--- src/rtl/sar_search_8bit_pkg.sv ---
// Shared types and constants for the successive-approximation search engine.
package sar_search_8bit_pkg;

  localparam int SAR_WIDTH = 8;

  typedef enum logic [1:0] {
    ST_IDLE   = 2'd0,
    ST_SEARCH = 2'd1,
    ST_DONE   = 2'd2
  } sar_state_t;

endpackage

--- src/rtl/sar_search_8bit_if.sv ---
// Search-engine <-> comparator/controller signal bundle.
interface sar_search_8bit_if
  import sar_search_8bit_pkg::*;
#(
  parameter int WIDTH = SAR_WIDTH
);
  logic             start;
  logic [WIDTH-1:0] guess;
  logic             cmp_eq;
  logic             cmp_gt;
  logic             cmp_lt;
  logic             busy;
  logic             done;
  logic [WIDTH-1:0] result;
  logic             found;
  logic             err;

  // The search engine asks (drives guess); the comparator side answers.
  modport master (
    input  start, cmp_eq, cmp_gt, cmp_lt,
    output guess, busy, done, result, found, err
  );

  modport slave (
    output start, cmp_eq, cmp_gt, cmp_lt,
    input  guess, busy, done, result, found, err
  );
endinterface

--- src/rtl/sar_search_8bit.sv ---
// Successive-approximation search: presents trial values to an external
// magnitude comparator and resolves one bit per compare cycle.
module sar_search_8bit
  import sar_search_8bit_pkg::*;
#(
  parameter int WIDTH = SAR_WIDTH
) (
  input  logic              clk,
  input  logic              rst_n,
  sar_search_8bit_if.master bus
);

  localparam int IDX_W = (WIDTH > 1) ? $clog2(WIDTH) : 1;

  sar_state_t       state;
  logic [IDX_W-1:0] idx;
  logic [WIDTH-1:0] guess_step;
  logic [2:0]       resp;

  assign resp = {bus.cmp_eq, bus.cmp_gt, bus.cmp_lt};

  // Trial value after a legal gt/lt answer: resolve bit idx, probe the next one.
  always_comb begin
    guess_step = bus.guess;
    if (bus.cmp_lt) guess_step[idx] = 1'b0;
    if (idx != '0) guess_step[idx - 1'b1] = 1'b1;
  end

  always_ff @(posedge clk or negedge rst_n) begin
    if (!rst_n) begin
      state      <= ST_IDLE;
      idx        <= '0;
      bus.guess  <= '0;
      bus.result <= '0;
      bus.busy   <= 1'b0;
      bus.done   <= 1'b0;
      bus.found  <= 1'b0;
      bus.err    <= 1'b0;
    end else begin
      case (state)
        ST_IDLE: begin
          bus.done <= 1'b0;
          if (bus.start) begin
            bus.guess <= {1'b1, {(WIDTH-1){1'b0}}};
            idx       <= IDX_W'(WIDTH - 1);
            bus.found <= 1'b0;
            bus.err   <= 1'b0;
            bus.busy  <= 1'b1;
            state     <= ST_SEARCH;
          end
        end

        ST_SEARCH: begin
          case (resp)
            3'b100: begin
              bus.result <= bus.guess;
              bus.found  <= 1'b1;
              bus.busy   <= 1'b0;
              bus.done   <= 1'b1;
              state      <= ST_DONE;
            end
            3'b010, 3'b001: begin
              bus.guess <= guess_step;
              if (idx != '0) begin
                idx <= idx - 1'b1;
              end else begin
                // Last bit resolved without an exact hit.
                bus.result <= guess_step;
                bus.found  <= 1'b0;
                bus.busy   <= 1'b0;
                bus.done   <= 1'b1;
                state      <= ST_DONE;
              end
            end
            default: begin
              bus.result <= bus.guess;
              bus.err    <= 1'b1;
              bus.found  <= 1'b0;
              bus.busy   <= 1'b0;
              bus.done   <= 1'b1;
              state      <= ST_DONE;
            end
          endcase
        end

        ST_DONE: begin
          bus.done <= 1'b0;
          state    <= ST_IDLE;
        end

        default: begin
          bus.done <= 1'b0;
          bus.busy <= 1'b0;
          state    <= ST_IDLE;
        end
      endcase
    end
  end

endmodule

--- src/flat_wrapper.sv ---
// flat-port wrapper written by rule: the top's interface ports become plain ports
module sar_search_8bit_flat import sar_search_8bit_pkg::*;
#(
  parameter int WIDTH = SAR_WIDTH
)
  (clk, rst_n, bus_start, bus_cmp_eq, bus_cmp_gt, bus_cmp_lt, bus_guess, bus_busy, bus_done, bus_result, bus_found, bus_err);
  sar_search_8bit_if #(.WIDTH(WIDTH)) bus_i ();
  input  logic clk;
  input  logic rst_n;
  input wire logic [$bits(bus_i.start)-1:0] bus_start;
  input wire logic [$bits(bus_i.cmp_eq)-1:0] bus_cmp_eq;
  input wire logic [$bits(bus_i.cmp_gt)-1:0] bus_cmp_gt;
  input wire logic [$bits(bus_i.cmp_lt)-1:0] bus_cmp_lt;
  output wire logic [$bits(bus_i.guess)-1:0] bus_guess;
  output wire logic [$bits(bus_i.busy)-1:0] bus_busy;
  output wire logic [$bits(bus_i.done)-1:0] bus_done;
  output wire logic [$bits(bus_i.result)-1:0] bus_result;
  output wire logic [$bits(bus_i.found)-1:0] bus_found;
  output wire logic [$bits(bus_i.err)-1:0] bus_err;
  assign bus_i.start = bus_start;
  assign bus_i.cmp_eq = bus_cmp_eq;
  assign bus_i.cmp_gt = bus_cmp_gt;
  assign bus_i.cmp_lt = bus_cmp_lt;
  assign bus_guess = bus_i.guess;
  assign bus_busy = bus_i.busy;
  assign bus_done = bus_i.done;
  assign bus_result = bus_i.result;
  assign bus_found = bus_i.found;
  assign bus_err = bus_i.err;
  sar_search_8bit #(.WIDTH(WIDTH)) u_core (.clk(clk), .rst_n(rst_n), .bus(bus_i));
endmodule
--- config.mk ---
export PLATFORM = ihp-sg13g2
export DESIGN_NAME = sar_search_8bit_flat
export DESIGN_NICKNAME = d
export VERILOG_FILES = /design/src/rtl/sar_search_8bit_pkg.sv /design/src/rtl/sar_search_8bit_if.sv /design/src/rtl/sar_search_8bit.sv /design/src/flat_wrapper.sv
export SDC_FILE = /design/constraint.sdc
export NUM_CORES = 1
export LEC_CHECK = 0
export ABC_AREA = 1
export BUFFER_PORTS_ARGS = -buffer_cell sg13g2_buf_4
export CELL_PAD_IN_SITES_DETAIL_PLACEMENT = 2
export CELL_PAD_IN_SITES_GLOBAL_PLACEMENT = 2
export CORE_ASPECT_RATIO = 0.9
export CORE_MARGIN = 22
export CORE_UTILIZATION = 35
export CTS_CLUSTER_DIAMETER = 50
export DETAILED_ROUTE_END_ITERATION = 16
export PLACE_DENSITY = 0.91
export SETUP_SLACK_MARGIN = 0.3
export SLEW_MARGIN = 20
export SYNTH_ARGS = -nofsm -noshare
export SYNTH_HDL_FRONTEND = slang
export SYNTH_SLANG_ARGS = --single-unit
--- constraint.sdc ---
create_clock -name clk -period 1.2 [get_ports clk]
set_input_delay 0.3 -clock clk [delete_from_list [all_inputs] [get_ports clk]]
set_output_delay 0.3 -clock clk [all_outputs]
set_load 0.02 [all_outputs]
; ---- Word-level counts from Yosys, hierarchy flattened
; Cells that the tools add are included.
[word_totals]
ff_bits = 25
in_bits = 6
out_inout_bits = 20
word_cells = 73
[classes]
add_sub_neg = 1
n_lt_le_gt_ge = 4
eq_ne = 11
mux = 31
bitwise = 4
reduce_logical = 14
[op_table]
columns = op, count
row1 = 8-bit 2-to-1 mux, 6
row2 = 8-bit one-hot mux with 2 select lines, 1
row3 = 3-bit AND reduction, 4
row4 = 1-bit 2-to-1 mux, 10
row5 = 3-bit 2-to-1 mux, 3
row6 = 8-bit AND, 1
row7 = "3-bit by 4-bit less-than comparator with 1-bit output, second input constant", 2
row8 = 8-bit NOT, 1
row9 = 8-bit bitwise OR, 1
row10 = 1-bit demux with 3-bit select, 2
row11 = "3-bit by 1-bit >= comparator with 1-bit output, second input constant", 2
row12 = 2-bit 2-to-1 mux, 3
row13 = "2-bit inequality test, second input constant", 3
row14 = 1-bit one-hot mux with 2 select lines, 3
row15 = 3-bit one-hot mux with 2 select lines, 1
row16 = "2-bit by 1-bit inequality test with 1-bit output, second input constant", 2
row17 = 2-bit one-hot mux with 2 select lines, 1
row18 = 2-bit AND reduction, 2
row19 = 4-bit AND reduction, 1
row20 = "3-bit by 1-bit == test with 1-bit output, second input constant", 1
row21 = "3-bit by 2-bit == test with 1-bit output, second input constant", 1
row22 = "3-bit == test, second input constant", 1
row23 = "3-bit inequality test, second input constant", 1
row24 = 1-bit one-hot mux with 3 select lines, 1
row25 = other kinds (10), 11

; ---- Logic depth before layout (Yosys ltp)
; Gate-level depths: netlist of the first run.
[logic_depth]
ltp_word = 11
depth_mapped = 8
ltp_nobuf = 8

; ---- Least setup slack after synthesis of the first run
; OpenSTA, ideal clock, no wires.
[synth_path]
kind = in2reg
startpoint = in bus_cmp_lt
endpoint = reg, netlist name u_core.bus.result[7]
setup_ps = 127
arrival_time_ps = 830
slack_ps = 243
stages = 7
n_path_buf = 2
path_cell_list = buf_8 nor2_2 nor2_2 nand2_2 nand2_2 buf_8 o21ai_1
[synth_between]
elab_chain_len = 5
word_cells_on_any_way = 10
[synth_lines]
columns = element, line
row1 = from (decl), flat_wrapper.sv:13  ; input wire logic [$bits(bus_i.cmp_lt)-1:0] bus_cmp_lt;
row2 = 8-bit 2-to-1 mux, sar_search_8bit.sv:25  ; if (bus.cmp_lt) guess_step[idx] = 1'b0;
row3 = 8-bit bitwise OR (no source line), --
row4 = 8-bit 2-to-1 mux, sar_search_8bit.sv:26  ; if (idx != '0) guess_step[idx - 1'b1] = 1'b1;
row5 = 8-bit 2-to-1 mux, sar_search_8bit.sv:64  ; if (idx != '0) begin
row6 = 8-bit 2-to-1 mux, sar_search_8bit.sv:54  ; case (resp)
; Parallel ways exist; a longest one is shown, timed or not. The select of a mux whose other input is x is not followed.
; A chain may end at the register's enable or synchronous reset.

; ---- Worst setup path after layout of the first run
[layout_path]
startpoint = reg u_core.idx[1]
endpoint = reg, netlist name u_core.bus.result[3]
[layout_between]
elab_chain_len = 11
word_cells_on_any_way = 21
[layout_lines]
columns = element, line
row1 = from (decl), sar_search_8bit.sv:16  ; logic [IDX_W-1:0] idx;
row2 = from (signal assigned), sar_search_8bit.sv:45  ; idx <= IDX_W'(WIDTH - 1);
row3 = from (signal assigned), sar_search_8bit.sv:65  ; idx <= idx - 1'b1;
row4 = branches (longest 11 deep; another with 3-bit by 4-bit less-than comparator with 1-bit output), --
; Parallel ways; which one is timed is not known. The select of a mux whose other input is x is not followed.

==> results by group, run 1 <==
Timing
  – Max-slew violation total from the final report: 0
  – Final Setup Violations: 0
  – Fin crit period: 0.986 ns
  – Fmax: 1010 MHz
  – Max-fanout violation count: 0
  – Skew final: 0.00621 ns
  – Worst setup margin: 0.214 ns
  – RSZ-0062 raised after global routing: true
  – Hold Vio Cnt, Final: 0
  – Slew HR: 0.928
  – Slew @ Worst Pin: 0.179 ns
  – Final TNS setup: 0 ns
  – Final cycle utilization of the critical path: 0.822

Routing
  – Residual DRC: 0
  – Post-route ant nets: 0
  – Starting DRT DRC Count: 78
  – Routed Wire Length: 7220 um
  – Via/cell ratio: 5.92
  – Drt first pass iters: 4
  – Vias: 1,416
  – WL/cell: 30.2 um

Worst setup path
  – Worst Setup SP: u_core.idx[1]$_DFFE_PN0P_
  – Worst r2r path cells: 8
  – R2R Path End: u_core.bus.result[3]$_DFFE_PN0P_
  – CP endpoint: u_core.bus.result[3]$_DFFE_PN0P_
  – Reg-to-reg startpoint: u_core.idx[1]$_DFFE_PN0P_
  – Setup Crit Path Kind: flip-flop to flip-flop
  – Critical path fanouts, max: 8
  – Reg2Reg Setup Slack: 0.21 ns
  – Arr. time, crit path: 1.07 ns
  – Critical Path RT: 1.29 ns
  – Critical path capture point type: flip-flop
  – CP startpoint kind: flip-flop

Cells and area
  – Sequential Area: 0.00124 mm2
  – Share of cells above drive strength 1: 0.368
  – N_diodes: 0
  – P&R area growth vs syn: 33.0%
  – Fill count: 441
  – Total Nets Final: 244
  – Area of the multi-input gates: 0.00118 mm2

Pwr
  – Maximum vdd drop: 8.91 mV
  – Power Density: 1010 mW/mm2
  – Leakage power total: 0.225 uW

Min path
  – HP Class: flip-flop to flip-flop

GRT
  – Global Route Usage Sum: 0.0581
  – Largest net degree at the start of global routing: 9
  – First-pass GRT wire length: 10,500 um
  – Global route overflow: 0
  – Initial antenna violation count: 0
  – Number of global-route vias before repair: 1,518

Synthesis
  – Syn Inst Count: 174
  – Top cells by count, synth: 58 x nand2_1, 25 x dfrbpq_1, 14 x nand3_1, 14 x nor2_1, 11 x inv_1
  – Syn_nets: 180
  – Synth Warn #: 1
  – Dominant cell type by area after synthesis: dfrbpq_1
  – Share of the synthesized area in the top cell type: 0.492
  – Seq/Total Area, Yosys: 0.492
  – Area contributors post-synth: dfrbpq_1 49%, nand2_1 17%, nand3_1 5.1%, nor2_1 4.1%, o21ai_1 3.6%
  – Netlist Area Pre-Place: 0.00249 mm2
  – Post-synth top flop: dfrbpq_1
  – Top-count cell post-synth: nand2_1
  – Register bit total from synthesis: 25
  – Yosys cell types: 21
  – Syn_area_per_cell: 14.3 um2

Status
  – Status: complete, no violations

Placed design
  – DP Wirelength: 4590 um
  – Port Buffers: 25
  – Placer Congestion: 0.507
  – Worst slack, placed: 0.0333 ns

Floorplanning
  – Core Region: 0.00668 mm2
  – Die Area: 0.0165 mm2
  – Io pins: 26
  – Die Y: 124 um
  – Initial Util: 0.373
  – Die width: 133 um
  – N_taps: 0
  – Core Rows: 20

CTS
  – Clock root cell: buf_4
  – Num CTS Buffers: 5
  – CTS tree: done
  – Maximum clock insertion buffer count: 2
  – # H-tree levels: 2
  – Post-CTS Hold Buffers: 0
  – Clock Sinks: 25
  – Clock Latency Late Sink: 0.20 ns
  – Clock slew at reported path FFs: 0.05 ns

Run
  – Max cap viols: 0
what timing repair did:
item                       4_1_cts  5_1_grt
setup buffers                   17        7
hold endpoints to repair         0        0
setup endpoints to repair       23       27
resized for setup               20       17
pin swaps                        9       14
registers in the layout, indices dropped and copies added (netlist names):
register / flops
u_core.bus.done: 1
u_core.bus.busy: 1
u_core.idx: 3
u_core.bus.guess: 8
u_core.bus.result: 8
u_core.bus.err: 1
u_core.bus.found: 1
u_core.state: 2
where the power goes:
| group | internal (uW) | switching, uW | total (uW) |
|---|---|---|---|
| registers | 1500 | 159 | 1660 |
| clock network | 162 | 197 | 359 |
| logic | 590 | 717 | 1310 |
| total | 2260 | 1070 | 3330 |
critical path: stages, from the launching register on:
cell and delay [ns]:
dfrbpq_2 0.24, nor2_2 0.09, nand2_2 0.08, nand2_2 0.06
nand2_2 0.09, buf_4 0.12, nor2_1 0.07, nand2_1 0.07
nand2_1 0.05
worst min path at each step:
stage	end	cells after the start	slack, ns	startpoint
global placement	u_core.bus.busy$_DFFE_PN0P_	2	0.28	u_core.bus.busy$_DFFE_PN0P_
global route	u_core.state[0]$_DFFE_PN0P_	1	0.29	rst_n
detailed placement	u_core.bus.result[4]$_DFFE_PN0P_	2	0.29	u_core.bus.result[4]$_DFFE_PN0P_
CTS	u_core.bus.err$_DFFE_PN0P_	1	0.30	rst_n
floorplan	u_core.bus.found$_DFFE_PN0P_	2	0.32	u_core.bus.found$_DFFE_PN0P_
finish	u_core.bus.result[7]$_DFFE_PN0P_	2	0.30	u_core.bus.result[7]$_DFFE_PN0P_
per-stage QoR:
| stage | hold slack [ns] | instance area, um2 | instances | power [uW] | utilization |
|---|---|---|---|---|---|
| 2_1_floorplan | 0.324 | 2550 | 174 | 2230 | - |
| 3_5_place_dp | 0.290 | 2900 | 207 | 2680 | 0.435 |
| 4_1_cts | 0.303 | 3180 | 232 | 3200 | 0.476 |
| 5_1_grt | 0.295 | 3310 | 239 | 3500 | 0.495 |
| 3_3_place_gp | 0.277 | 2900 | 207 | 2630 | 0.435 |
| 6_report | 0.299 | 3310 | 239 | 3330 | 0.495 |
routing by layer:
layer / wire length [um] / up-vias / GRT usage
Metal5: 0 / - / 0
Metal4: 91 / 0 / 0
Metal1: - / 703 / -
Metal2: 4430 / 697 / 0.161
Metal3: 2700 / 16 / 0.0805
final cells by class:
cell class | instances | share of cell area
Clock buffer | 5 | 0.0219
Clock inverter | 3 | 0.00494
Timing Repair Buffer | 62 | 0.214
Sequential cell | 25 | 0.374
Multi-Input combinational cell | 131 | 0.358
Inverter | 13 | 0.0269
layout by cell type, fill, tap and decap left out, types with 10 or more instances in the layout:
| cell type | n |
|---|---|
| nor2_1 | 12 |
| buf_4 | 32 |
| nand2_2 | 18 |
| buf_1 | 24 |
| o21ai_1 | 10 |
| inv_1 | 10 |
| nand3_1 | 14 |
| nand2_1 | 45 |
| dfrbpq_1 | 19 |
kinds of logic (layout without fill, tap and decap cells):
family | after synthesis | after routing | synth area share
flip-flops | 25 | 25 | 0.492
buffers and inverters | 18 | 83 | 0.0671
AND/OR/NAND/NOR | 113 | 113 | 0.373
AO/OA/AOI/OAI | 18 | 18 | 0.0671
(Power assumes the default switching activity.)
==> run 2, diff against run 1 <==
ABC_AREA = 0   (was 1)
CORE_UTILIZATION = 33   (was 35)
PLACE_DENSITY = 0.87   (was 0.91)
clock period = 0.9 ns   (was 1.2 ns; I/O delays follow)
==> run 2 against run 1 <==
The run now ends with negative setup slack unresolved. Clock skew down 0.0019 ns. Worst setup slack lost 0.32 ns. Clock-buffer cell count unchanged. First-iteration DRC count up 59%. Total power grew 13%. Global-route usage increased by 0.99 points. Cell area rose by 16%. Highest routed layer unchanged.
==> results by group, run 2 <==
Timing
  – Fmax: 997 MHz
  – RSZ-0062 raised after global routing: true
  – Hold Vio Cnt, Final: 0
  – Slew HR: 0.908
  – Slew @ Worst Pin: 0.230 ns
  – Worst setup margin: -0.103 ns
  – Final Setup Violations: 19
  – Final cycle utilization of the critical path: 1.11
  – Max-slew violation total from the final report: 0
  – Skew final: 0.00432 ns
  – Fin crit period: 1.00 ns
  – Max-fanout violation count: 0

Routing
  – Starting DRT DRC Count: 124
  – Residual DRC: 0
  – Post-route ant nets: 0
  – Vias: 1,549
  – WL/cell: 40.5 um
  – Via/cell ratio: 6.51
  – Routed Wire Length: 9640 um
  – Drt first pass iters: 4

Synthesis
  – Post-synth top flop: dfrbpq_1
  – Syn_area_per_cell: 17.6 um2
  – Netlist Area Pre-Place: 0.00232 mm2
  – Area contributors post-synth: dfrbpq_1 53%, nand3_1 8.2%, mux2_1 5.5%, o21ai_1 4.3%, a21oi_1 2.7%
  – Register bit total from synthesis: 25
  – Synth Warn #: 1
  – Yosys cell types: 29
  – Share of the synthesized area in the top cell type: 0.528
  – Syn_nets: 138
  – Top cells by count, synth: 25 x dfrbpq_1, 21 x nand3_1, 11 x o21ai_1
  – Syn Inst Count: 132
  – Dominant cell type by area after synthesis: dfrbpq_1
  – Seq/Total Area, Yosys: 0.528
  – Top-count cell post-synth: dfrbpq_1

CTS
  – Num CTS Buffers: 5
  – Maximum clock insertion buffer count: 2
  – Clock Sinks: 25
  – CTS tree: done
  – Clock slew at reported path FFs: 0.05 ns
  – Post-CTS Hold Buffers: 0
  – # H-tree levels: 2
  – Clock Latency Late Sink: 0.20 ns
  – Clock root cell: buf_4

Cells and area
  – Total Nets Final: 243
  – Largest regs: u_core.bus.guess x8, u_core.bus.result x8, u_core.idx x3
  – N_diodes: 0
  – Share of cells above drive strength 1: 0.433
  – Commonest cells after routing, fill and taps aside: 57 x buf_1, 28 x buf_8, 24 x dfrbpq_2, 21 x nand3_1, 12 x buf_4
  – Most common cell after layout, fill and taps aside: buf_1
  – P&R area growth vs syn: 64.7%
  – Layout Cells excl Fill: 238

Pwr
  – Sw frac: 0.270
  – Power Density: 980 mW/mm2
  – Combinational power share: 0.368
  – Internal cell power: 2730 uW
  – Maximum vdd drop: 11.0 mV
  – Leakage power total: 0.206 uW
  – P_sw: 1010 uW
  – Seq pwr share: 0.504
  – Clock share of power: 0.128

GRT
  – Metal3 Track Usage GR: 0.0903
  – GR Metal2 Demand/Resource: 0.193
  – Initial antenna violation count: 0
  – Number of global-route vias before repair: 1,518
  – Layer with the highest usage: Metal2
  – Global Route Usage Sum: 0.0680
  – Largest net degree at the start of global routing: 9
  – Global route overflow: 0
  – First-pass GRT wire length: 11,900 um
  – GR Util Metal4: 0.00141

Worst setup path
  – Critical Path RT: 0.98 ns
  – Setup Crit Path Kind: flip-flop to flip-flop
  – CP startpoint kind: flip-flop
  – Reg2Reg Setup Slack: -0.10 ns
  – Reg-to-reg startpoint: u_core.state[0]$_DFFE_PN0P_
  – Sequence of cells on the critical path: buf_1, nand2b_2, nor3_2, buf_2, buf_8, nand4_1, nand3_1
  – Critical path fanouts, max: 6
  – Slowest stage delay, CP: 0.20 ns
  – Critical path capture point type: flip-flop
  – Worst Setup SP: u_core.state[0]$_DFFE_PN0P_
  – Arr. time, crit path: 1.08 ns
  – Slowest stage cell, crit path: dfrbpq_2

Floorplanning
  – Core Rows: 20
  – Die Area: 0.0164 mm2
  – Die Y: 124 um
  – Initial Util: 0.349
  – Core Region: 0.00664 mm2
  – N_taps: 0
  – Io pins: 26
  – Die width: 132 um

Run
  – Max cap viols: 0

Status
  – Status: finished with violations
  – Failing checks: negative setup slack

Placed design
  – Post-placement cell count: 188
  – Worst slack, placed: -0.187 ns
  – DP Wirelength: 4920 um
  – Port Buffers: 25
  – Placer Congestion: 0.491

Min path
  – HP Class: input pin to asynchronous set/reset pin
## run 2: area by class of cell
type | count | area [um2]
fillers | 409 | 2820
repair buffers | 104 | 1360
flip-flops and latches | 25 | 1270
multi-input cells | 93 | 1060
clock buffers | 5 | 72.6
inverters | 8 | 49.0
clock inverters | 3 | 16.3
## run 2: worst max-delay path, delay by kind of cell, from the launching register on
family | cells | cell delay [ns]
flops | 1 | 0.20
simple gates | 4 | 0.40
buf+inv | 3 | 0.28
## run 2: logic make-up after synthesis
logic type,count (synthesis),synth area share
AND/OR/NAND/NOR,61,0.249
flip-flops,25,0.528
buffers and inverters,14,0.0586
AO/OA/AOI/OAI,23,0.0977
XOR/XNOR,2,0.0125
multiplexers,7,0.0547
## run 2: per-stage QoR
stage	util	TNS (ns)	total power (uW)	hold slack (ns)	area, um2
6_report	0.576	-1.12	3750	0.236	3820
5_1_grt	0.576	-1.83	3870	0.227	3820
4_1_cts	0.542	-0.0263	3570	0.218	3600
3_5_place_dp	0.440	-3.15	2680	0.291	2920
3_3_place_gp	0.440	-1.31	2630	0.279	2920
2_1_floorplan	-	-0.549	2240	0.318	2360
## run 2: worst paths after layout
check	end	depth (start not counted)
worst max-delay path	u_core.bus.guess[4]$_DFFE_PN0P_	7
worst min-delay path	u_core.state[0]$_DFFE_PN0P_	1
worst max register to register	u_core.bus.guess[4]$_DFFE_PN0P_	7
worst min register to register	u_core.bus.err$_DFFE_PN0P_	2
max in group asynchronous	u_core.bus.guess[7]$_DFFE_PN0P_	2
min in group clk	u_core.bus.err$_DFFE_PN0P_	2
## run 2: repair_timing
action,CTS,global route
endpoints found under the setup margin,45,45
cloned,0,0
resized for setup,65,19
pin swaps,14,14
setup buffers,27,15
## run 2: power by group through the flow
| stage | sequential (uW) | clock [uW] | combinational, uW |
|---|---|---|---|
| after global routing | 1900 | 518 | 1460 |
| final | 1890 | 481 | 1380 |
| after floorplan | 1920 | 0 | 316 |
| after global placement | 1840 | 0 | 789 |
| after detailed placement | 1850 | 0 | 831 |
| after CTS | 1860 | 504 | 1210 |
## run 2: metal layers
metal   vias to the layer above  wire, um
Metal1                      700         -
Metal3                       50      3500
Metal2                      799      5820
Metal4                        0       327
Metal5                        -         0
